This run uses the IHP SG13G2 PDK with a modified .lib file. The gates' delay, capacitance and power values were changed, so the results differ from those of the original IHP SG13G2. The other PDK files (.lef, .gds, wire RC) are unchanged.

`config.mk`:
```
export PLATFORM = ihp-sg13g2
export DESIGN_NAME = sync_fifo_pro
export DESIGN_NICKNAME = d
export VERILOG_FILES = /design/src/rtl/sync_fifo_pro.sv
export SDC_FILE = /design/constraint.sdc
export NUM_CORES = 1
export LEC_CHECK = 0
export ABC_CLOCK_PERIOD_IN_PS = 1600
export BUFFER_PORTS_ARGS = -buffer_cell sg13g2_buf_2
export CAP_MARGIN = 40
export CORE_ASPECT_RATIO = 0.5
export CORE_UTILIZATION = 25
export CTS_CLUSTER_DIAMETER = 120
export DETAILED_ROUTE_END_ITERATION = 12
export LIB_FILES = /design/modified/sg13g2_stdcell_typ_1p20V_25C.lib
export SETUP_SLACK_MARGIN = 0.3
export SYNTH_ARGS = -nofsm -noshare
export SYNTH_HDL_FRONTEND = slang
export SYNTH_SLANG_ARGS = --single-unit
```
`constraint.sdc`:
```
create_clock -name clk -period 1.6 [get_ports clk]
set_input_delay 0.4 -clock clk [delete_from_list [all_inputs] [get_ports clk]]
set_output_delay 0.4 -clock clk [all_outputs]
set_load 0.02 [all_outputs]
```
`src/rtl/sync_fifo_pro.sv`:
```
// Single-clock FIFO with pointer-difference occupancy, threshold flags and optional FWFT read port.
// Define SYNC_FIFO_ERR_EN to enable the sticky overflow/underflow flags (tied low otherwise).
module sync_fifo_pro #(
  parameter int DATA_WIDTH  = 32,
  parameter int DEPTH_WIDTH = 4,
  parameter int AFULL_TH    = 14,
  parameter int AEMPTY_TH   = 2,
  parameter int FWFT        = 0
) (
  input  logic                   clk,
  input  logic                   rstn,
  input  logic                   w_en,
  input  logic [DATA_WIDTH-1:0]  write_data,
  input  logic                   r_en,
  output logic [DATA_WIDTH-1:0]  read_data,
  output logic                   read_valid,
  output logic                   fifo_full,
  output logic                   fifo_empty,
  output logic                   almost_full,
  output logic                   almost_empty,
  output logic [DEPTH_WIDTH:0]   fill_count,
  output logic                   overflow,
  output logic                   underflow,
  input  logic                   err_clr
);

  localparam int DEPTH = 2 ** DEPTH_WIDTH;
  localparam logic [DEPTH_WIDTH:0] DEPTH_C  = {1'b1, {DEPTH_WIDTH{1'b0}}};
  localparam logic [DEPTH_WIDTH:0] PTR_ONE  = {{DEPTH_WIDTH{1'b0}}, 1'b1};
  localparam logic [DEPTH_WIDTH:0] AFULL_C  = (DEPTH_WIDTH + 1)'(AFULL_TH);
  localparam logic [DEPTH_WIDTH:0] AEMPTY_C = (DEPTH_WIDTH + 1)'(AEMPTY_TH);

  generate
    if ((AFULL_TH < 1) || (AFULL_TH > DEPTH) || (AEMPTY_TH < 0) || (AEMPTY_TH >= DEPTH)) begin : g_param_check
      $error("sync_fifo_pro: AFULL_TH must be 1..DEPTH and AEMPTY_TH must be 0..DEPTH-1");
    end
  endgenerate

  logic [DATA_WIDTH-1:0]  mem_r [DEPTH];
  logic [DEPTH_WIDTH:0]   w_ptr_r;
  logic [DEPTH_WIDTH:0]   r_ptr_r;
  logic [DEPTH_WIDTH:0]   fill_s;
  logic                   full_s;
  logic                   empty_s;
  logic                   wr_accept_s;
  logic                   rd_accept_s;

  // The extra pointer MSB distinguishes full from empty when the address bits match.
  assign fill_s      = w_ptr_r - r_ptr_r;
  assign full_s      = (fill_s == DEPTH_C);
  assign empty_s     = (w_ptr_r == r_ptr_r);
  assign wr_accept_s = w_en & ~full_s;
  assign rd_accept_s = r_en & ~empty_s;

  assign fill_count   = fill_s;
  assign fifo_full    = full_s;
  assign fifo_empty   = empty_s;
  assign almost_full  = (fill_s >= AFULL_C);
  assign almost_empty = (fill_s <= AEMPTY_C);

  // Pointer advance on accepted transfers; reset discards all stored words.
  always_ff @(posedge clk or negedge rstn) begin
    if (!rstn) begin
      w_ptr_r <= {(DEPTH_WIDTH + 1){1'b0}};
      r_ptr_r <= {(DEPTH_WIDTH + 1){1'b0}};
    end else begin
      if (wr_accept_s) begin
        w_ptr_r <= w_ptr_r + PTR_ONE;
      end
      if (rd_accept_s) begin
        r_ptr_r <= r_ptr_r + PTR_ONE;
      end
    end
  end

  // Storage array, deliberately left out of reset.
  always_ff @(posedge clk) begin
    if (wr_accept_s) begin
      mem_r[w_ptr_r[DEPTH_WIDTH-1:0]] <= write_data;
    end
  end

  generate
    if (FWFT == 0) begin : g_reg_read
      logic [DATA_WIDTH-1:0] read_data_r;
      logic                  read_valid_r;

      // Registered pop: data lands one cycle after the accepted read and then holds.
      always_ff @(posedge clk or negedge rstn) begin
        if (!rstn) begin
          read_data_r  <= {DATA_WIDTH{1'b0}};
          read_valid_r <= 1'b0;
        end else begin
          read_valid_r <= rd_accept_s;
          if (rd_accept_s) begin
            read_data_r <= mem_r[r_ptr_r[DEPTH_WIDTH-1:0]];
          end
        end
      end

      assign read_data  = read_data_r;
      assign read_valid = read_valid_r;
    end else begin : g_fwft_read
      assign read_data  = mem_r[r_ptr_r[DEPTH_WIDTH-1:0]];
      assign read_valid = ~empty_s;
    end
  endgenerate

`ifdef SYNC_FIFO_ERR_EN
  logic overflow_r;
  logic underflow_r;

  // Sticky error flags; a new error in the clear cycle wins over err_clr.
  always_ff @(posedge clk or negedge rstn) begin
    if (!rstn) begin
      overflow_r  <= 1'b0;
      underflow_r <= 1'b0;
    end else begin
      overflow_r  <= (w_en & full_s) | (overflow_r & ~err_clr);
      underflow_r <= (r_en & empty_s) | (underflow_r & ~err_clr);
    end
  end

  assign overflow  = overflow_r;
  assign underflow = underflow_r;
`else
  logic unused_err_clr_s;
  assign unused_err_clr_s = err_clr;
  assign overflow         = 1'b0;
  assign underflow        = 1'b0;
`endif

endmodule

```
`ihp-sg13g2_excerpts/config.mk`:
```
# Some lines of ihp-sg13g2/config.mk
# A value set with ?= is a default, which the design's own settings replace.
export DONT_USE_CELLS += \
sg13g2_lgcp_1 \
sg13g2_sighold \
sg13g2_slgcp_1 \
sg13g2_dfrbp_2
export CORE_MARGIN ?= 17.5
export PLACE_DENSITY ?= 0.65
export MIN_ROUTING_LAYER    ?= Metal2
export MAX_ROUTING_LAYER    ?= Metal5
```
`ihp-sg13g2_excerpts/tech.lef`:
```
# Some lines of ihp-sg13g2/lef/sg13g2_tech.lef
LAYER Metal2
  TYPE ROUTING ;
  DIRECTION VERTICAL ;
  PITCH 0.48 ;
  WIDTH 0.20 ;
END Metal2
LAYER Metal3
  TYPE ROUTING ;
  DIRECTION HORIZONTAL ;
  PITCH 0.42 ;
  WIDTH 0.20 ;
END Metal3
LAYER Metal4
  TYPE ROUTING ;
  DIRECTION VERTICAL ;
  PITCH 0.48 ;
  WIDTH 0.20 ;
END Metal4
LAYER Metal5
  TYPE ROUTING ;
  DIRECTION HORIZONTAL ;
  PITCH 0.42 ;
  WIDTH 0.20 ;
END Metal5
# Some lines of ihp-sg13g2/lef/sg13g2_stdcell.lef
SITE CoreSite
  CLASS CORE ;
  SIZE 0.48 BY 3.78 ;
END CoreSite
```
`ihp-sg13g2_excerpts/setRC.tcl`:
```
# Some lines of ihp-sg13g2/setRC.tcl
# kohm/um and pF/um, for estimates until the routed wires are extracted.
set_layer_rc -layer Metal2 -resistance 2.53519E-03 -capacitance 1.69121E-04
set_layer_rc -layer Metal3 -resistance 1.54329E-03 -capacitance 1.82832E-04
set_layer_rc -layer Metal4 -resistance 6.31424E-04 -capacitance 1.66454E-04
set_layer_rc -layer Metal5 -resistance 6.84051E-04 -capacitance 8.57431E-05
set_wire_rc -signal -resistance 2.07259E-03 -capacitance 1.73072E-04
set_wire_rc -clock -resistance 2.48603E-03 -capacitance 1.44812E-04
```
`ihp-sg13g2_excerpts/modified/cells.lib`:
```
/* Modified .lib (not the original IHP SG13G2 values) */
/* Excerpt of the modified library that the flow read. Cells: for some kinds of gate, the type with
   the most total area after synthesis of run 1. Some cells of the worst setup path after synthesis
   of run 1 are included. Delay tables are given for some arcs of that path, cut to the rows and
   columns near its slews and loads. Where several tables fit an arc's edges, the slowest sets its
   delay; tables that set no delay on this path are left out. The other tables are samples, cut to
   their first index points. Other cells, attributes and tables are omitted. */
/* /design/modified/sg13g2_stdcell_typ_1p20V_25C.lib (modified) */
library (sg13g2_stdcell_typ_1p20V_25C) {
  delay_model : table_lookup;
  capacitive_load_unit (1,pf);
  leakage_power_unit : "1pW";
  time_unit : "1ns";
  voltage_unit : "1V";
  nom_voltage : 1.2;
  power_lut_template (POWER_7x7ds1) {
    variable_1 : input_transition_time;
    variable_2 : total_output_net_capacitance;
  }
  lu_table_template (TIMING_DELAY_7x7ds1) {
    variable_1 : input_net_transition;
    variable_2 : total_output_net_capacitance;
  }
  power_lut_template (passive_POWER_7x1ds1) {
    variable_1 : input_transition_time;
  }
  cell (sg13g2_a22oi_1) {
    area : 10.8486;
    cell_leakage_power : 194.411;
    pin (Y) {
      direction : "output";
      function : "!((A1*A2)+(B1*B2))";
      timing () {
        related_pin : "B2";
        timing_sense : negative_unate;
        timing_type : combinational;
        when : "(A1 * !A2)";
        cell_fall (TIMING_DELAY_7x7ds1) {
          index_1 ("0.0186, 0.0966, 0.174");
          index_2 ("0.001, 0.0234, 0.039");
          values ( \
            "0.0463676, 0.172201, 0.258", \
            "0.0801994, 0.228361, 0.315088", \
            "0.0993996, 0.276746, 0.368965" \
          );
        }
      }
    }
    pin (A1) {
      direction : "input";
      capacitance : 0.00248289;
      rise_capacitance : 0.00246446;
      fall_capacitance : 0.00250132;
    }
    pin (A2) {
      direction : "input";
      capacitance : 0.00247655;
      rise_capacitance : 0.00251765;
      fall_capacitance : 0.00243546;
    }
    pin (B1) {
      direction : "input";
      capacitance : 0.0024303;
      rise_capacitance : 0.00254004;
      fall_capacitance : 0.00232056;
    }
    pin (B2) {
      direction : "input";
      capacitance : 0.00241231;
      rise_capacitance : 0.00246303;
      fall_capacitance : 0.0023616;
    }
  }
  cell (sg13g2_and2_1) {
    area : 9.072;
    cell_leakage_power : 126.601;
    pin (X) {
      direction : "output";
      function : "(A*B)";
      timing () {
        related_pin : "A";
        timing_sense : positive_unate;
        timing_type : combinational;
        cell_rise (TIMING_DELAY_7x7ds1) {
          index_1 ("0.0186, 0.0966");
          index_2 ("0.001, 0.0234, 0.039");
          values ( \
            "0.0981203, 0.199921, 0.264602", \
            "0.145761, 0.249003, 0.313571" \
          );
        }
      }
    }
    pin (A) {
      direction : "input";
      capacitance : 0.00261884;
      rise_capacitance : 0.0026207;
      fall_capacitance : 0.00261696;
    }
    pin (B) {
      direction : "input";
      capacitance : 0.0026122;
      rise_capacitance : 0.00266718;
      fall_capacitance : 0.00255722;
    }
  }
  cell (sg13g2_buf_16) {
    area : 45.36;
    cell_leakage_power : 1260.7;
    pin (X) {
      direction : "output";
      function : "A";
      internal_power () {
        related_pin : "A";
        rise_power (POWER_7x7ds1) {
          index_1 ("0.0186, 0.0966, 0.174");
          index_2 ("0.001, 0.3744");
          values ( \
            "0.0805722, 0.0896635", \
            "0.0793053, 0.0856154", \
            "0.0805959, 0.0842325" \
          );
        }
      }
    }
    pin (A) {
      direction : "input";
      capacitance : 0.0148334;
      rise_capacitance : 0.0150821;
      fall_capacitance : 0.0145847;
    }
  }
  cell (sg13g2_buf_4) {
    area : 14.5152;
    pin (X) {
      direction : "output";
      function : "A";
      timing () {
        related_pin : "A";
        timing_sense : positive_unate;
        timing_type : combinational;
        cell_rise (TIMING_DELAY_7x7ds1) {
          index_1 ("0.0186, 0.0966, 0.174");
          index_2 ("0.001, 0.0936");
          values ( \
            "0.0701541, 0.145007", \
            "0.111436, 0.18746", \
            "0.140648, 0.219121" \
          );
        }
      }
    }
    pin (A) {
      direction : "input";
      capacitance : 0.00322087;
      rise_capacitance : 0.0033575;
      fall_capacitance : 0.00308425;
    }
  }
  cell (sg13g2_dfrbpq_1) {
    area : 48.9888;
    cell_leakage_power : 668.776;
    pin (Q) {
      direction : "output";
      function : "IQ";
      timing () {
        related_pin : "CLK";
        timing_sense : non_unate;
        timing_type : rising_edge;
        cell_fall (TIMING_DELAY_7x7ds1) {
          index_1 ("0.0186, 0.0966");
          index_2 ("0.001, 0.0234, 0.039");
          values ( \
            "0.146571, 0.198662, 0.231544", \
            "0.182299, 0.23451, 0.267523" \
          );
        }
      }
    }
    pin (CLK) {
      direction : "input";
      capacitance : 0.00188338;
      rise_capacitance : 0.00201916;
      fall_capacitance : 0.00172498;
      internal_power () {
        rise_power (passive_POWER_7x1ds1) {
          index_1 ("0.0186, 0.0966");
          values ( \
            "0.0144713, 0.0139653" \
          );
        }
      }
    }
    pin (D) {
      direction : "input";
      capacitance : 0.000965342;
      rise_capacitance : 0.00095848;
      fall_capacitance : 0.00097221;
    }
    pin (RESET_B) {
      direction : "input";
      capacitance : 0.00345893;
      rise_capacitance : 0.00346568;
      fall_capacitance : 0.0034533;
    }
    ff (IQ,IQN) {
      clear : "RESET_B'";
      clocked_on : "CLK";
      next_state : "D";
    }
  }
  cell (sg13g2_inv_1) {
    area : 5.4432;
    cell_leakage_power : 56.0728;
    pin (Y) {
      direction : "output";
      function : "!(A)";
      timing () {
        related_pin : "A";
        timing_sense : negative_unate;
        timing_type : combinational;
        cell_rise (TIMING_DELAY_7x7ds1) {
          index_1 ("0.0186, 0.0966");
          index_2 ("0.001, 0.0234");
          values ( \
            "0.0283793, 0.117158", \
            "0.0549701, 0.175783" \
          );
        }
      }
    }
    pin (A) {
      direction : "input";
      capacitance : 0.00252336;
      rise_capacitance : 0.0025689;
      fall_capacitance : 0.00247782;
    }
  }
  cell (sg13g2_mux2_1) {
    area : 18.144;
    cell_leakage_power : 411.386;
    pin (X) {
      direction : "output";
      function : "(!S*A0)+(S*A1)";
      timing () {
        related_pin : "A0";
        timing_sense : positive_unate;
        timing_type : combinational;
        cell_rise (TIMING_DELAY_7x7ds1) {
          index_1 ("0.0186, 0.0966, 0.174");
          index_2 ("0.001, 0.0234");
          values ( \
            "0.0730967, 0.138437", \
            "0.105955, 0.171603", \
            "0.128315, 0.194789" \
          );
        }
      }
      internal_power () {
        related_pin : "S";
        rise_power (POWER_7x7ds1) {
          index_1 ("0.0186, 0.0966, 0.174");
          index_2 ("0.001, 0.0234, 0.039");
          values ( \
            "0.00889523, 0.00926822, 0.00929517", \
            "0.00880572, 0.0091598, 0.00921703", \
            "0.00877515, 0.00905984, 0.0091202" \
          );
        }
      }
    }
    pin (A0) {
      direction : "input";
      capacitance : 0.00228005;
      rise_capacitance : 0.00231487;
      fall_capacitance : 0.00224523;
    }
    pin (A1) {
      direction : "input";
      capacitance : 0.00236538;
      rise_capacitance : 0.00240006;
      fall_capacitance : 0.0023307;
    }
    pin (S) {
      direction : "input";
      capacitance : 0.00414125;
      rise_capacitance : 0.0041792;
      fall_capacitance : 0.0041033;
    }
  }
  cell (sg13g2_nand2b_2) {
    area : 14.5152;
    pin (Y) {
      direction : "output";
      function : "!(!A_N*B)";
      timing () {
        related_pin : "A_N";
        timing_sense : positive_unate;
        timing_type : combinational;
        cell_fall (TIMING_DELAY_7x7ds1) {
          index_1 ("0.0186, 0.0966");
          index_2 ("0.001, 0.0468");
          values ( \
            "0.109478, 0.244703", \
            "0.159103, 0.29462" \
          );
        }
      }
    }
    pin (A_N) {
      direction : "input";
      capacitance : 0.0020457;
      rise_capacitance : 0.00207584;
      fall_capacitance : 0.00201557;
    }
    pin (B) {
      direction : "input";
      capacitance : 0.00522256;
      rise_capacitance : 0.00530879;
      fall_capacitance : 0.00513633;
    }
  }
  cell (sg13g2_nand3_1) {
    area : 9.072;
    cell_leakage_power : 114.212;
    pin (Y) {
      direction : "output";
      function : "!(A*B*C)";
    }
    pin (A) {
      direction : "input";
      capacitance : 0.00267819;
      rise_capacitance : 0.00271164;
      fall_capacitance : 0.00264473;
    }
    pin (B) {
      direction : "input";
      capacitance : 0.00279883;
      rise_capacitance : 0.00289687;
      fall_capacitance : 0.00270079;
    }
    pin (C) {
      direction : "input";
      capacitance : 0.00277063;
      rise_capacitance : 0.00288323;
      fall_capacitance : 0.00265802;
    }
  }
  cell (sg13g2_nor2_1) {
    area : 7.2576;
    cell_leakage_power : 113.605;
    pin (Y) {
      direction : "output";
      function : "!(A+B)";
    }
    pin (A) {
      direction : "input";
      capacitance : 0.0031319;
      rise_capacitance : 0.00310255;
      fall_capacitance : 0.00316126;
    }
    pin (B) {
      direction : "input";
      capacitance : 0.00300663;
      rise_capacitance : 0.00308255;
      fall_capacitance : 0.0029307;
    }
  }
  cell (sg13g2_nor4_1) {
    area : 10.8864;
    pin (Y) {
      direction : "output";
      function : "!(A+B+C+D)";
      timing () {
        related_pin : "B";
        timing_sense : negative_unate;
        timing_type : combinational;
        cell_rise (TIMING_DELAY_7x7ds1) {
          index_1 ("0.0966, 0.174");
          index_2 ("0.001, 0.0234");
          values ( \
            "0.157801, 0.468764", \
            "0.177242, 0.493129" \
          );
        }
      }
    }
    pin (A) {
      direction : "input";
      capacitance : 0.00307635;
      rise_capacitance : 0.00304097;
      fall_capacitance : 0.00311172;
    }
    pin (B) {
      direction : "input";
      capacitance : 0.00309309;
      rise_capacitance : 0.00308369;
      fall_capacitance : 0.00310248;
    }
    pin (C) {
      direction : "input";
      capacitance : 0.0030615;
      rise_capacitance : 0.00307576;
      fall_capacitance : 0.00304723;
    }
    pin (D) {
      direction : "input";
      capacitance : 0.00291757;
      rise_capacitance : 0.00301219;
      fall_capacitance : 0.00282295;
    }
  }
  cell (sg13g2_o21ai_1) {
    area : 9.072;
    cell_leakage_power : 101.312;
    pin (Y) {
      direction : "output";
      function : "!((A1+A2)*B1)";
      timing () {
        related_pin : "A1";
        timing_sense : negative_unate;
        timing_type : combinational;
        cell_rise (TIMING_DELAY_7x7ds1) {
          index_1 ("0.0186, 0.0966");
          index_2 ("0.001, 0.0234, 0.039");
          values ( \
            "0.0862255, 0.288479, 0.426969", \
            "0.122999, 0.330281, 0.469137" \
          );
        }
      }
    }
    pin (A1) {
      direction : "input";
      capacitance : 0.00300068;
      rise_capacitance : 0.00308312;
      fall_capacitance : 0.00291824;
    }
    pin (A2) {
      direction : "input";
      capacitance : 0.00297313;
      rise_capacitance : 0.00313951;
      fall_capacitance : 0.00280676;
    }
    pin (B1) {
      direction : "input";
      capacitance : 0.00285657;
      rise_capacitance : 0.00293666;
      fall_capacitance : 0.00277648;
    }
  }
  cell (sg13g2_or4_1) {
    area : 14.5152;
    cell_leakage_power : 98.0461;
    pin (X) {
      direction : "output";
      function : "(A+B+C+D)";
      timing () {
        related_pin : "A";
        timing_sense : positive_unate;
        timing_type : combinational;
        cell_rise (TIMING_DELAY_7x7ds1) {
          index_1 ("0.0186, 0.0966, 0.174");
          index_2 ("0.001, 0.0234, 0.039");
          values ( \
            "0.091868, 0.18658, 0.246671", \
            "0.150457, 0.24496, 0.305072", \
            "0.190943, 0.287126, 0.347019" \
          );
        }
      }
    }
    pin (A) {
      direction : "input";
      capacitance : 0.00186325;
      rise_capacitance : 0.00187273;
      fall_capacitance : 0.00185377;
    }
    pin (B) {
      direction : "input";
      capacitance : 0.00179795;
      rise_capacitance : 0.00182322;
      fall_capacitance : 0.00177268;
    }
    pin (C) {
      direction : "input";
      capacitance : 0.00177436;
      rise_capacitance : 0.00181107;
      fall_capacitance : 0.00173766;
    }
    pin (D) {
      direction : "input";
      capacitance : 0.00171525;
      rise_capacitance : 0.00179033;
      fall_capacitance : 0.00164017;
    }
  }
  cell (sg13g2_tiehi) {
    area : 7.2576;
    cell_leakage_power : 45.8722;
    pin (L_HI) {
      direction : "output";
      function : "1";
    }
  }
  cell (sg13g2_xnor2_1) {
    area : 14.5152;
    cell_leakage_power : 167.5;
    pin (Y) {
      direction : "output";
      function : "!(A^B)";
      timing () {
        related_pin : "B";
        timing_sense : positive_unate;
        timing_type : combinational;
        when : "A";
        cell_fall (TIMING_DELAY_7x7ds1) {
          index_1 ("0.0186, 0.0966");
          index_2 ("0.0234, 0.039, 0.0648");
          values ( \
            "0.164822, 0.22908, 0.33616", \
            "0.199597, 0.264078, 0.371054" \
          );
        }
      }
    }
    pin (A) {
      direction : "input";
      capacitance : 0.00404769;
      rise_capacitance : 0.00407159;
      fall_capacitance : 0.00402379;
    }
    pin (B) {
      direction : "input";
      capacitance : 0.00366358;
      rise_capacitance : 0.00367892;
      fall_capacitance : 0.00364825;
    }
  }
}
```
The following results are with the modified .lib, not the original.
After elaboration in Yosys (flattened, before gate mapping)
Memory sizes are Yosys's and may differ from the RTL's. A register that Yosys moved wholly into a read port is not among the register bits.
Cells that the tools add are included.

storage, ports and cells
  memories kept = 1
  input bits = 37
  logic and storage cells = 18
  RAM bits = 512
  output and inout port bits = 44
  bits in registers = 11

memory list
  memory  depth  bits a word  read ports  clocked after memory_dff  write ports  RTL line  source
  mem_r   16     32           1           1                         1            39        logic [DATA_WIDTH-1:0] mem_r [DEPTH];

cells by class
  equal/unequal tests = 2
  magnitude comparators = 2
  $add $sub $neg = 3
  multiplexer cells = 2
  reduce and logical (&&, ||, !) cells = 1
  bitwise logic cells = 4

operator list
  kind                                                                                  number
  5-bit by 1-bit adder with 5-bit output (second input constant)                        2
  5-bit equality test                                                                   1
  5-bit equality test (second input constant)                                           1
  5-bit by 4-bit greater-or-equal comparator with 1-bit output (second input constant)  1
  5-bit by 2-bit <= comparator with 1-bit output (second input constant)                1
  5-bit subtractor                                                                      1
  1-bit AND                                                                             2
  1-bit 2-to-1 mux                                                                      2
  1-bit inverter                                                                        2
  1-bit zero test                                                                       1

Logic depth before layout (Yosys ltp)
Gate-level depths: netlist of run 1.

  word-level depth = 6
  gate-level depth with buffers = 11
  gate-level depth less buffers = 6

Least setup slack after synthesis of run 1
OpenSTA, ideal clock, no wires.

  path type = register to output
  start point = register r_ptr_r[2]
  end point = output port almost_empty
  data required time = 1.200 ns
  data arrival time = 1.432 ns
  buffers on the path = 2
  stages on the path, launching flop included = 8
  slack = -0.232 ns
  cell sequence = dfrbpq_1 -> buf_16 -> nand2b_2 -> a221oi_1 -> buf_4 -> a22oi_1 -> xnor2_1 -> nor4_1

on the way
  word-level cells in the longest chain between the ends = 2

ends and longest elaborated chain
  what                                            RTL line  source
  start, declared                                 41        logic [DEPTH_WIDTH:0] r_ptr_r;
  start signal, assigned                          65        r_ptr_r <= {(DEPTH_WIDTH + 1){1'b0}};
  start signal, assigned                          71        r_ptr_r <= r_ptr_r + PTR_ONE;
  5-bit subtractor                                49        assign fill_s = w_ptr_r - r_ptr_r;
  via fill_count[4]                               21        output logic [DEPTH_WIDTH:0] fill_count,
  5-bit by 2-bit <= comparator with 1-bit output  59        assign almost_empty = (fill_s <= AEMPTY_C);
  end, declared                                   20        output logic almost_empty,

The timed path passes the listed nets, and every way through them passes these cells.

Worst setup path after layout of run 1
  start point = register r_ptr_r[2]
  end point = register w_ptr_r[0]

on the way
  word-level cells in the longest chain between the ends = 4

ends and longest elaborated chain
  what                  RTL line  source
  5-bit subtractor      49
  5-bit equality test   50        assign full_s = (fill_s == DEPTH_C);
  1-bit inverter        52        assign wr_accept_s = w_en & ~full_s;
  1-bit AND             52
  end signal, assigned  64        w_ptr_r <= {(DEPTH_WIDTH + 1){1'b0}};
  end signal, assigned  68        w_ptr_r <= w_ptr_r + PTR_ONE;
  end, declared         40        logic [DEPTH_WIDTH:0] w_ptr_r;

Every way passes these cells.
A chain may end at the register's enable or synchronous reset.

Cells and area after synthesis of run 1, for the excerpt's cell types
cells by type
  cell type                      number  area (µm²)
  dfrbpq_1                       555     27,188.8
  mux2_1                         512     9,289.7
  buf_16                         25      1,134.0
  a22oi_1                        65      705.2
  buf_4                          13      188.7
  xnor2_1                        13      188.7
  nand3_1                        11      99.8
  nor2_1                         7       50.8
  o21ai_1                        5       45.4
  and2_1                         4       36.3
  inv_1                          4       21.8
  nand2b_2                       1       14.5
  or4_1                          1       14.5
  nor4_1                         1       10.9
  tiehi                          1       7.3
  types not in the excerpt (20)  415     8,025.1
  all cells                      1,633   47,021.3

Slew, load and delay along the worst setup path after synthesis of run 1
OpenSTA, ideal clock, no wires.

launch
  path type = register to output
  launch clock arrival = 0.0000 ns

arcs
  cell type  arc       edge in and out  input transition (ns)  load (pF)  cell delay (ns)  arrival at the output (ns)
  dfrbpq_1   CLK -> Q  rise -> fall     0.0000                 0.0146     0.1696           0.1696
  buf_16     A -> X    fall -> fall     0.0508                 0.0258     0.0820           0.2516
  nand2b_2   A_N -> Y  fall -> fall     0.0217                 0.0078     0.1315           0.3832
  a221oi_1   B2 -> Y   fall -> rise     0.0511                 0.0034     0.1882           0.5714
  buf_4      A -> X    rise -> rise     0.1513                 0.0186     0.1468           0.7182
  a22oi_1    B2 -> Y   rise -> fall     0.0412                 0.0036     0.0718           0.7900
  xnor2_1    B -> Y    fall -> fall     0.0787                 0.0252     0.1989           0.9889
  nor4_1     B -> Y    fall -> rise     0.1659                 0.0200     0.4427           1.4316

at the end point
  data arrival time = 1.4316 ns
  data required time = 1.2000 ns
  slack = -0.2316 ns

The following results are with the modified .lib, not the original.
==> results.tsv, run 1 <==
metric	value	unit
outcome	complete, but fails checks	
violations	fanout limit, setup timing	
fin_util	33.5	%
fin_nets	2657	
clock-sinks	555	
crit_cells	17	
worstPathRequired	1.78	ns
via_count	15600	
dp_slack	-0.258	ns
relSlewSlack	89.1	%
cts-buffers-inserted	87	
reg2reg_setup_slack	-0.42	ns
drive_above_1_share	19.0	%
clkLatencyLatePin	0.32	ns
cts_tree	done	
synth_ff_type	dfrbpq_1	
slowest_delay	0.22	ns
tightestPinTransition	0.274	ns
die_h	342	um
grt_pass1_wl	128000	um
n_tap_cell	0	
hold_viol	0	
crit_path_end	w_ptr_r[0]	
synthCells	1633	
yosysUniqueCellTypes	35	
clockBufferDepth	3	
worstPathBufferInverterCount	12	
final_common_cell	dfrbpq_1	
grt_max_degree	17	
place_area	0.0514	mm2
synth.avg_cell_area	28.8	um2
num_rows	80	
cp-end-kind	flop	
grt_pass1_vias	16600	
gp_congestion	0.445	
ir_drop	12800	uV
path_cells	nand2b_2 -> a221oi_1 -> buf_2 -> buf_8 -> nand3_1 -> buf_1 -> buf_1 -> buf_1 -> buf_1 -> buf_1 -> buf_1 -> buf_1 -> buf_1 -> buf_1 -> buf_1 -> nand3_1 -> nand3_1	
routedWlPerCell	34.1	um
final_cell_mix	dfrbpq_1, mux2_1, tiehi	
setup_violations	554	
wl	89700	um
area_delta_synth_final	31.9	%
dr.pass1.iters	5	
crit_fanout	5	
portBuffers	77	
power_density	1160	mW/mm2
synth-seq-area-share	57.8	%
fillers	11100	
track_usage	4.94	%
cp_top_family	buffers and inverters	
drv_cap	0	
timing.rr.start	r_ptr_r[2]	
antenna_cells	0	
r2r_cells	17	
timing.final.crit_share	127	%
crit_slowest_cell	a221oi_1	
fin_setup_tns	-79.84	ns
maxSlewViolCount	0	
critPathKind	reg2reg	
ctsHoldBuffers	0	
dr.first_iter.drc_count	748	
skew	0.00883	ns
fin_ws	-0.425	ns
worstSetupStartpointType	flop	
antenna_found_initial	1	
overflow	0	
r2r_end	w_ptr_r[0]	
rsz0062_at_grt	yes	
path_clk_slew	0.02	ns
drv_fanout	1	
timing.fmax	0.494	GHz
htree_num_levels	4	
root_buffer	buf_16	
yosysWarnings	1	
drc_errors	0	
io_pins	81	
min_path_type	reg2reg	
crit_top_cell	buf_1	
fin_area	0.0620	mm2
viasPerCell	5.93	
ant_nets	0	
die_x	648	um
initial_utilization	25.4	%
arrival	2.20	ns
startpoint	r_ptr_r[2]	
design.die.area	0.222	mm2
dpl.hpwl	63300	um
period_minus_slack	2.02	ns
netlist_area	0.0470	mm2
leakage	6950	nW
synth-seq-cells	555	
core_area	0.185	mm2
what timing repair did:
action | CTS | global route
endpoints found under the hold margin | 0 | 0
cloned | 0 | 0
pin swaps | 24 | 26
setup buffers | 35 | 87
resized for setup | 165 | 392
setup endpoints to repair | 562 | 564
layout make-up:
class                   count  area [um2]  share of cell area (%)
flip-flops and latches    555       27200                    43.8
multi-input cells         868       16700                    27.0
repair buffers            589        9910                    16.0
clock buffers              98        4410                    7.12
tie cells                 514        3730                    6.01
inverters                   5        39.9                  0.0644
clock inverters             1        7.26                  0.0117
cell usage after synthesis (all sizes together), types with 7 or more instances:
| master | instances | area [um2] |
|---|---|---|
| dfrbpq | 555 | 27200 |
| nor2 | 7 | 50.8 |
| xnor2 | 13 | 189 |
| nand2 | 7 | 50.8 |
| buf | 203 | 3130 |
| a22oi | 65 | 705 |
| a21oi | 47 | 475 |
| nand3 | 11 | 99.8 |
| mux4 | 128 | 4880 |
| mux2 | 512 | 9290 |
| a21o | 42 | 533 |
kinds of logic after synthesis:
family,Yosys count,synth area share (%)
muxes,640,30.1
DFF,555,57.8
buffers and inverters,208,6.72
AOI/OAI and AO/OA,160,3.77
and+or+nand+nor,50,0.972
xor gates and xnor gates,18,0.556
other,2,0.0309
how the worst min path moves through the flow:
stage,start,to,slack [ns],cells after the start
2_1_floorplan,w_ptr_r[4],w_ptr_r[4],0.25,1
5_1_grt,write_data[6],mem_r[0][6],0.21,2
3_3_place_gp,r_ptr_r[4],r_ptr_r[4],0.27,1
6_report,r_ptr_r[4],r_ptr_r[4],0.27,1
4_1_cts,write_data[12],mem_r[8][12],0.23,2
3_5_place_dp,r_ptr_r[4],r_ptr_r[4],0.27,1
registers in the layout, summed over array words and instances (netlist names):
name / cells
read_data: 32
w_ptr_r: 5
read_valid: 1
r_ptr_r: 5
mem_r: 512
layer usage:
layer	share of wire [%]	global-route usage (%)	wire, um	vias up
Metal5	0.085	0	76	-
Metal4	2.2	0.0672	1950	10
Metal3	41	7.67	36900	274
Metal2	57	12.5	50700	7217
Metal1	-	-	-	8106
metrics by stage:
| stage | cells | total power, mW | hold WS [ns] |
|---|---|---|---|
| 2_1_floorplan | 2145 | 50.9 | 0.253 |
| 6_report | 2630 | 71.7 | 0.275 |
| 3_3_place_gp | 2409 | 54.4 | 0.270 |
| 3_5_place_dp | 2409 | 54.7 | 0.271 |
| 5_1_grt | 2630 | 74.1 | 0.212 |
| 4_1_cts | 2543 | 69.1 | 0.228 |
worst register-to-register path, stage by stage (launching register included):
cell and delay (ns):
dfrbpq_2 0.17, nand2b_2 0.14, a221oi_1 0.22, buf_2 0.14, buf_8 0.08, nand3_1 0.20, buf_1 0.12, buf_1 0.07
buf_1 0.06, buf_1 0.07, buf_1 0.08, buf_1 0.07, buf_1 0.06, buf_1 0.06, buf_1 0.07, buf_1 0.07
nand3_1 0.07, nand3_1 0.14
report_power, final:
part | switching [mW] | total [mW] | internal (mW)
logic | 6.63 | 19.7 | 13.1
clock network | 3.61 | 13.3 | 9.69
registers | 2.06 | 38.7 | 36.7
Note: power is estimated with default switching activity, not from simulation.
==> run 2, diff against run 1 <==
--- a/config.mk
+++ b/config.mk
@@ -13,6 +13,7 @@
 export CTS_CLUSTER_DIAMETER = 120
 export DETAILED_ROUTE_END_ITERATION = 12
 export LIB_FILES = /design/modified/sg13g2_stdcell_typ_1p20V_25C.lib
+export MAX_ROUTING_LAYER = Metal4
 export SETUP_SLACK_MARGIN = 0.3
 export SYNTH_ARGS = -nofsm -noshare
 export SYNTH_HDL_FRONTEND = slang
The following results are with the modified .lib, not the original.
==> run 2 against run 1 <==
Net effect:
- the run still ends with fanout limit, setup timing unresolved
- routed wire length down 0.22%
- fmax down 0.85%
- cell area about the same
- flip-flop and latch count unchanged
- register-to-register slack worse by 0.02 ns
- combinational power about the same
- total power about the same
- clock power about the same
- largest power group unchanged
==> results.tsv, run 2 (synthesis results as in run 1) <==
metric	value	unit
clock-sinks	555	
slowest_delay	0.22	ns
dp_slack	-0.258	ns
drc_errors	0	
drive_above_1_share	19.1	%
htree_num_levels	4	
worstPathRequired	1.78	ns
design.die.area	0.222	mm2
area_delta_synth_final	31.8	%
io_pins	81	
gp_congestion	0.545	
crit_cells	17	
ir_drop	13300	uV
min_path_type	reg2reg	
clkLatencyLatePin	0.32	ns
wl	89500	um
n_tap_cell	0	
crit_top_cell	buf_1	
routedWlPerCell	34.0	um
grt_pass1_wl	128000	um
viasPerCell	5.93	
grt_max_degree	17	
place_area	0.0514	mm2
worstPathBufferInverterCount	12	
power_density	1160	mW/mm2
arrival	2.22	ns
path_cells	nand2b_2 -> a221oi_1 -> buf_2 -> buf_8 -> nand3_1 -> buf_1 -> buf_1 -> buf_1 -> buf_1 -> buf_1 -> buf_1 -> buf_1 -> buf_1 -> buf_1 -> buf_1 -> nand3_1 -> nand3_1	
r2r_cells	17	
die_h	342	um
drv_cap	0	
violations	fanout limit, setup timing	
fillers	11100	
antenna_cells	0	
outcome	complete, but fails checks	
cts_tree	done	
dp_cells	2409	
portBuffers	77	
via_count	15600	
cts-buffers-inserted	87	
fin_nets	2659	
path_clk_slew	0.02	ns
cp-end-kind	flop	
skew	0.00925	ns
root_buffer	buf_16	
dr.first_iter.drc_count	807	
dr.pass1.iters	5	
core_area	0.185	mm2
layoutNonFillerInstCount	2632	
num_rows	80	
largest_reg_flops	512	
initial_utilization	25.4	%
dpl.hpwl	63300	um
timing.final.crit_share	128	%
track_usage	6.81	%
crit_fanout	5	
relSlewSlack	88.9	%
rsz0062_at_grt	yes	
whs_path_depth	1	
antenna_found_initial	1	
crit_slowest_cell	a221oi_1	
critPathKind	reg2reg	
fin_ws	-0.442	ns
leakage	6950	nW
final_common_cell	dfrbpq_1	
die_x	648	um
grt_pass1_vias	16700	
timing.fmax	0.490	GHz
final_cell_mix	dfrbpq_1, mux2_1, tiehi	
tightestPinTransition	0.277	ns
cp_top_family	buffers and inverters	
hold_viol	0	
power	71.7	mW
period_minus_slack	2.04	ns
drv_fanout	1	
maxSlewViolCount	0	
overflow	0	
worstSetupStartpointType	flop	
fin_area	0.0620	mm2
ant_nets	0	
clockBufferDepth	3	
finalHoldWorstSlack	0.275	ns
setup_violations	550	
[run 2: cell types whose count changed in the layout (fill, tap and decap cells not counted)]
cell | before | now
buf_1 | 222 | 223
buf_16 | 189 | 188
buf_2 | 154 | 157
buf_8 | 107 | 106
[run 2: report_power, final]
| part | switching [mW] | total (mW) | internal, mW |
|---|---|---|---|
| registers | 2.06 | 38.7 | 36.7 |
| clock network | 3.62 | 13.3 | 9.69 |
| logic | 6.60 | 19.6 | 13.0 |
| total | 12.3 | 71.7 | 59.4 |
[run 2: worst paths after layout]
check,startpoint,endpoint,slack (ns)
max reg2reg,r_ptr_r[2],w_ptr_r[0],-0.44
min,r_ptr_r[4],r_ptr_r[4],0.27
max,r_ptr_r[2],w_ptr_r[0],-0.44
min reg2reg,r_ptr_r[4],r_ptr_r[4],0.27
min in group asynchronous,rstn,read_data[22],0.53
max in group asynchronous,rstn,r_ptr_r[0],0.81
[run 2: per-layer routing]
layer,GRT usage [%],vias up,wire length (um)
Metal2,12.5,7221,50500
Metal1,-,8109,-
Metal5,-,-,0
Metal3,7.67,284,37000
Metal4,0.0578,0,2060
[run 2: repair_timing]
| item | CTS | global route |
|---|---|---|
| cloned | 0 | 0 |
| setup endpoints to repair | 562 | 564 |
| gates resized for setup | 165 | 391 |
| endpoints found under the hold margin | 0 | 0 |
| hold buffers | 0 | 0 |
| setup buffers | 35 | 89 |
| pin swaps | 24 | 28 |
[run 2: stage by stage]
stage          util (%)  TNS, ns
3_3_place_gp       27.8   -50.40
5_1_grt            33.4  -156.32
6_report           33.4   -74.03
2_1_floorplan         -  -0.0984
4_1_cts            30.8   -57.70
3_5_place_dp       27.8   -58.21
[run 2: final cells by class]
cell class	count	area (um2)	area share (%)
Tie cell	514	3730	6.02
Multi-Input combinational cell	868	16700	27.0
Clock inverter	1	7.26	0.0117
Clock buffer	98	4410	7.12
Timing Repair Buffer	591	9870	15.9
Sequential cell	555	27200	43.9
Inverter	5	39.9	0.0644
==> run 3, diff against run 2 <==
--- a/config.mk
+++ b/config.mk
@@ -5,13 +5,13 @@
 export SDC_FILE = /design/constraint.sdc
 export NUM_CORES = 1
 export LEC_CHECK = 0
-export ABC_CLOCK_PERIOD_IN_PS = 1600
-export BUFFER_PORTS_ARGS = -buffer_cell sg13g2_buf_2
+export ABC_CLOCK_PERIOD_IN_PS = 1910
 export CAP_MARGIN = 40
 export CORE_ASPECT_RATIO = 0.5
 export CORE_UTILIZATION = 25
 export CTS_CLUSTER_DIAMETER = 120
 export DETAILED_ROUTE_END_ITERATION = 12
+export DONT_BUFFER_PORTS = 1
 export LIB_FILES = /design/modified/sg13g2_stdcell_typ_1p20V_25C.lib
 export MAX_ROUTING_LAYER = Metal4
 export SETUP_SLACK_MARGIN = 0.3
==> constraint.sdc (replaced) <==
create_clock -name clk -period 1.91 [get_ports clk]
set_input_delay 0.4775 -clock clk [delete_from_list [all_inputs] [get_ports clk]]
set_output_delay 0.4775 -clock clk [all_outputs]
set_load 0.02 [all_outputs]
The following results are with the modified .lib, not the original.
==> run 3 against run 2 <==
Net effect:
- highest routed layer unchanged
- global-route usage fell by 0.13 points
- sequential share of layout area increased by 0.89 points
- combinational power down 18%
- worst hold slack worse by 0.013 ns
- the flow still finishes with violations (fanout limit, setup timing)
==> results.tsv, run 3 (synthesis results as in run 1) <==
metric	value	unit
crit_slowest_cell	a221oi_1	
drv_fanout	1	
dp_slack	-0.144	ns
portBuffers	0	
design.die.area	0.222	mm2
p_comb_share	26.8	%
arrival	2.39	ns
grt_pass1_wl	126000	um
min_path_type	in2async	
tightestPinTransition	0.310	ns
slowest_delay	0.24	ns
fin_util	32.8	%
grt_pass1_vias	16300	
power	59.8	mW
cp_top_family	buffers and inverters	
reg2reg_setup_slack	-0.29	ns
fin_area	0.0608	mm2
crit_top_cell	buf_1	
worstPathBufferInverterCount	17	
crit_fanout	6	
cts_tree	done	
final_common_cell	dfrbpq_1	
via_count	15100	
dr.first_iter.drc_count	904	
clockBufferDepth	3	
root_buffer	buf_16	
fillers	11100	
worstSetupStartpointType	flop	
critPathKind	reg2reg	
antenna_found_initial	0	
pwr-share-clk	18.6	%
overflow	0	
switching_power	10.2	mW
wl	86700	um
drive_above_1_share	17.9	%
largest_reg_flops	512	
maxSlewViolCount	0	
area_delta_synth_final	29.2	%
path_cells	inv_4 -> a221oi_1 -> buf_1 -> buf_2 -> nand3_1 -> buf_2 -> buf_2 -> buf_1 -> buf_1 -> buf_1 -> buf_1 -> buf_1 -> buf_1 -> buf_1 -> buf_1 -> buf_1 -> buf_1 -> buf_1 -> buf_1 -> nand3_1 -> nand3_1	
clkLatencyLatePin	0.32	ns
dp_cells	2172	
path_clk_slew	0.02	ns
dpl.hpwl	59300	um
relSlewSlack	87.7	%
fin_setup_tns	-25.92	ns
fin_nets	2464	
fin_ws	-0.285	ns
routedWlPerCell	35.6	um
layoutNonFillerInstCount	2436	
outcome	complete, but fails checks	
skew	0.0126	ns
rsz0062_at_grt	yes	
clock-sinks	555	
num_rows	80	
ir_drop	21300	uV
timing.fmax	0.456	GHz
violations	fanout limit, setup timing	
antenna_cells	0	
p_seq_share	54.6	%
leakage	7010	nW
cp-end-kind	flop	
finalHoldWorstSlack	0.262	ns
setup_violations	407	
final_cell_mix	dfrbpq_1, mux2_1, tiehi	
p_sw_share	17.1	%
ant_nets	0	
timing.final.crit_share	115	%
power_density	983	mW/mm2
grt_max_degree	44	
track_usage	6.68	%
hold_viol	0	
cts-buffers-inserted	87	
initial_utilization	25.4	%
dr.pass1.iters	5	
period_minus_slack	2.20	ns
place_area	0.0494	mm2
die_h	342	um
htree_num_levels	4	
core_area	0.185	mm2
drv_cap	0	
die_x	648	um
drc_errors	0	
io_pins	81	
viasPerCell	6.21	
n_tap_cell	0	
cell_internal_pwr	49.5	mW
gp_congestion	0.535	
worstPathRequired	2.10	ns
==> run 3: per-layer routing <==
layer	vias to the layer above	routed length, um	GRT usage [%]
Metal2	7176	48000	12.0
Metal4	0	1790	0.0467
Metal3	243	36900	7.73
Metal1	7718	-	-
Metal5	-	0	-
==> run 3: path summary, 6_finish.rpt <==
kind | endpoint | depth (start not counted) | startpoint
min in group clk | w_ptr_r[4] | 1 | w_ptr_r[4]
max in group asynchronous | read_data[1] | 0 | rstn
min reg2reg | w_ptr_r[4] | 1 | w_ptr_r[4]
max | w_ptr_r[0] | 21 | w_ptr_r[3]
max reg2reg | w_ptr_r[0] | 21 | w_ptr_r[3]
min | read_data[14] | 0 | rstn
==> run 3: layout make-up <==
class | count | area [um2] | share of cell area [%]
multi-input cells | 868 | 16800 | 27.7
inverters | 5 | 45.4 | 0.0746
repair buffers | 396 | 8550 | 14.1
clock buffers | 97 | 4400 | 7.24
tie cells | 514 | 3730 | 6.14
clock inverters | 1 | 10.9 | 0.0179
flip-flops and latches | 555 | 27200 | 44.8
==> run 3: power by group through the flow <==
stage	sequential [mW]	clock, mW	combinational (mW)
6_report	32.6	11.1	16.0
5_1_grt	33.0	11.6	17.0
4_1_cts	32.6	11.2	14.0
3_5_place_dp	32.8	0	12.2
3_3_place_gp	32.6	0	12.1
2_1_floorplan	31.9	0	10.5
==> run 3: what timing repair did <==
item / in CTS / in global routing
endpoints found under the setup margin: 550 / 558
pin swaps: 30 / 26
gates resized for setup: 328 / 324
cloned: 0 / 0
hold buffers: 0 / 0
setup buffers: 89 / 77
==> run 3: worst reg2reg max path: stages (launching register included) <==
cell and delay (ns):
dfrbpq_2 0.22, inv_4 0.07, a221oi_1 0.24, buf_1 0.14, buf_2 0.09, nand3_1 0.16, buf_2 0.13, buf_2 0.08
buf_1 0.06, buf_1 0.07, buf_1 0.07, buf_1 0.07, buf_1 0.07, buf_1 0.07, buf_1 0.07, buf_1 0.07
buf_1 0.07, buf_1 0.06, buf_1 0.07, buf_1 0.07, nand3_1 0.05, nand3_1 0.10
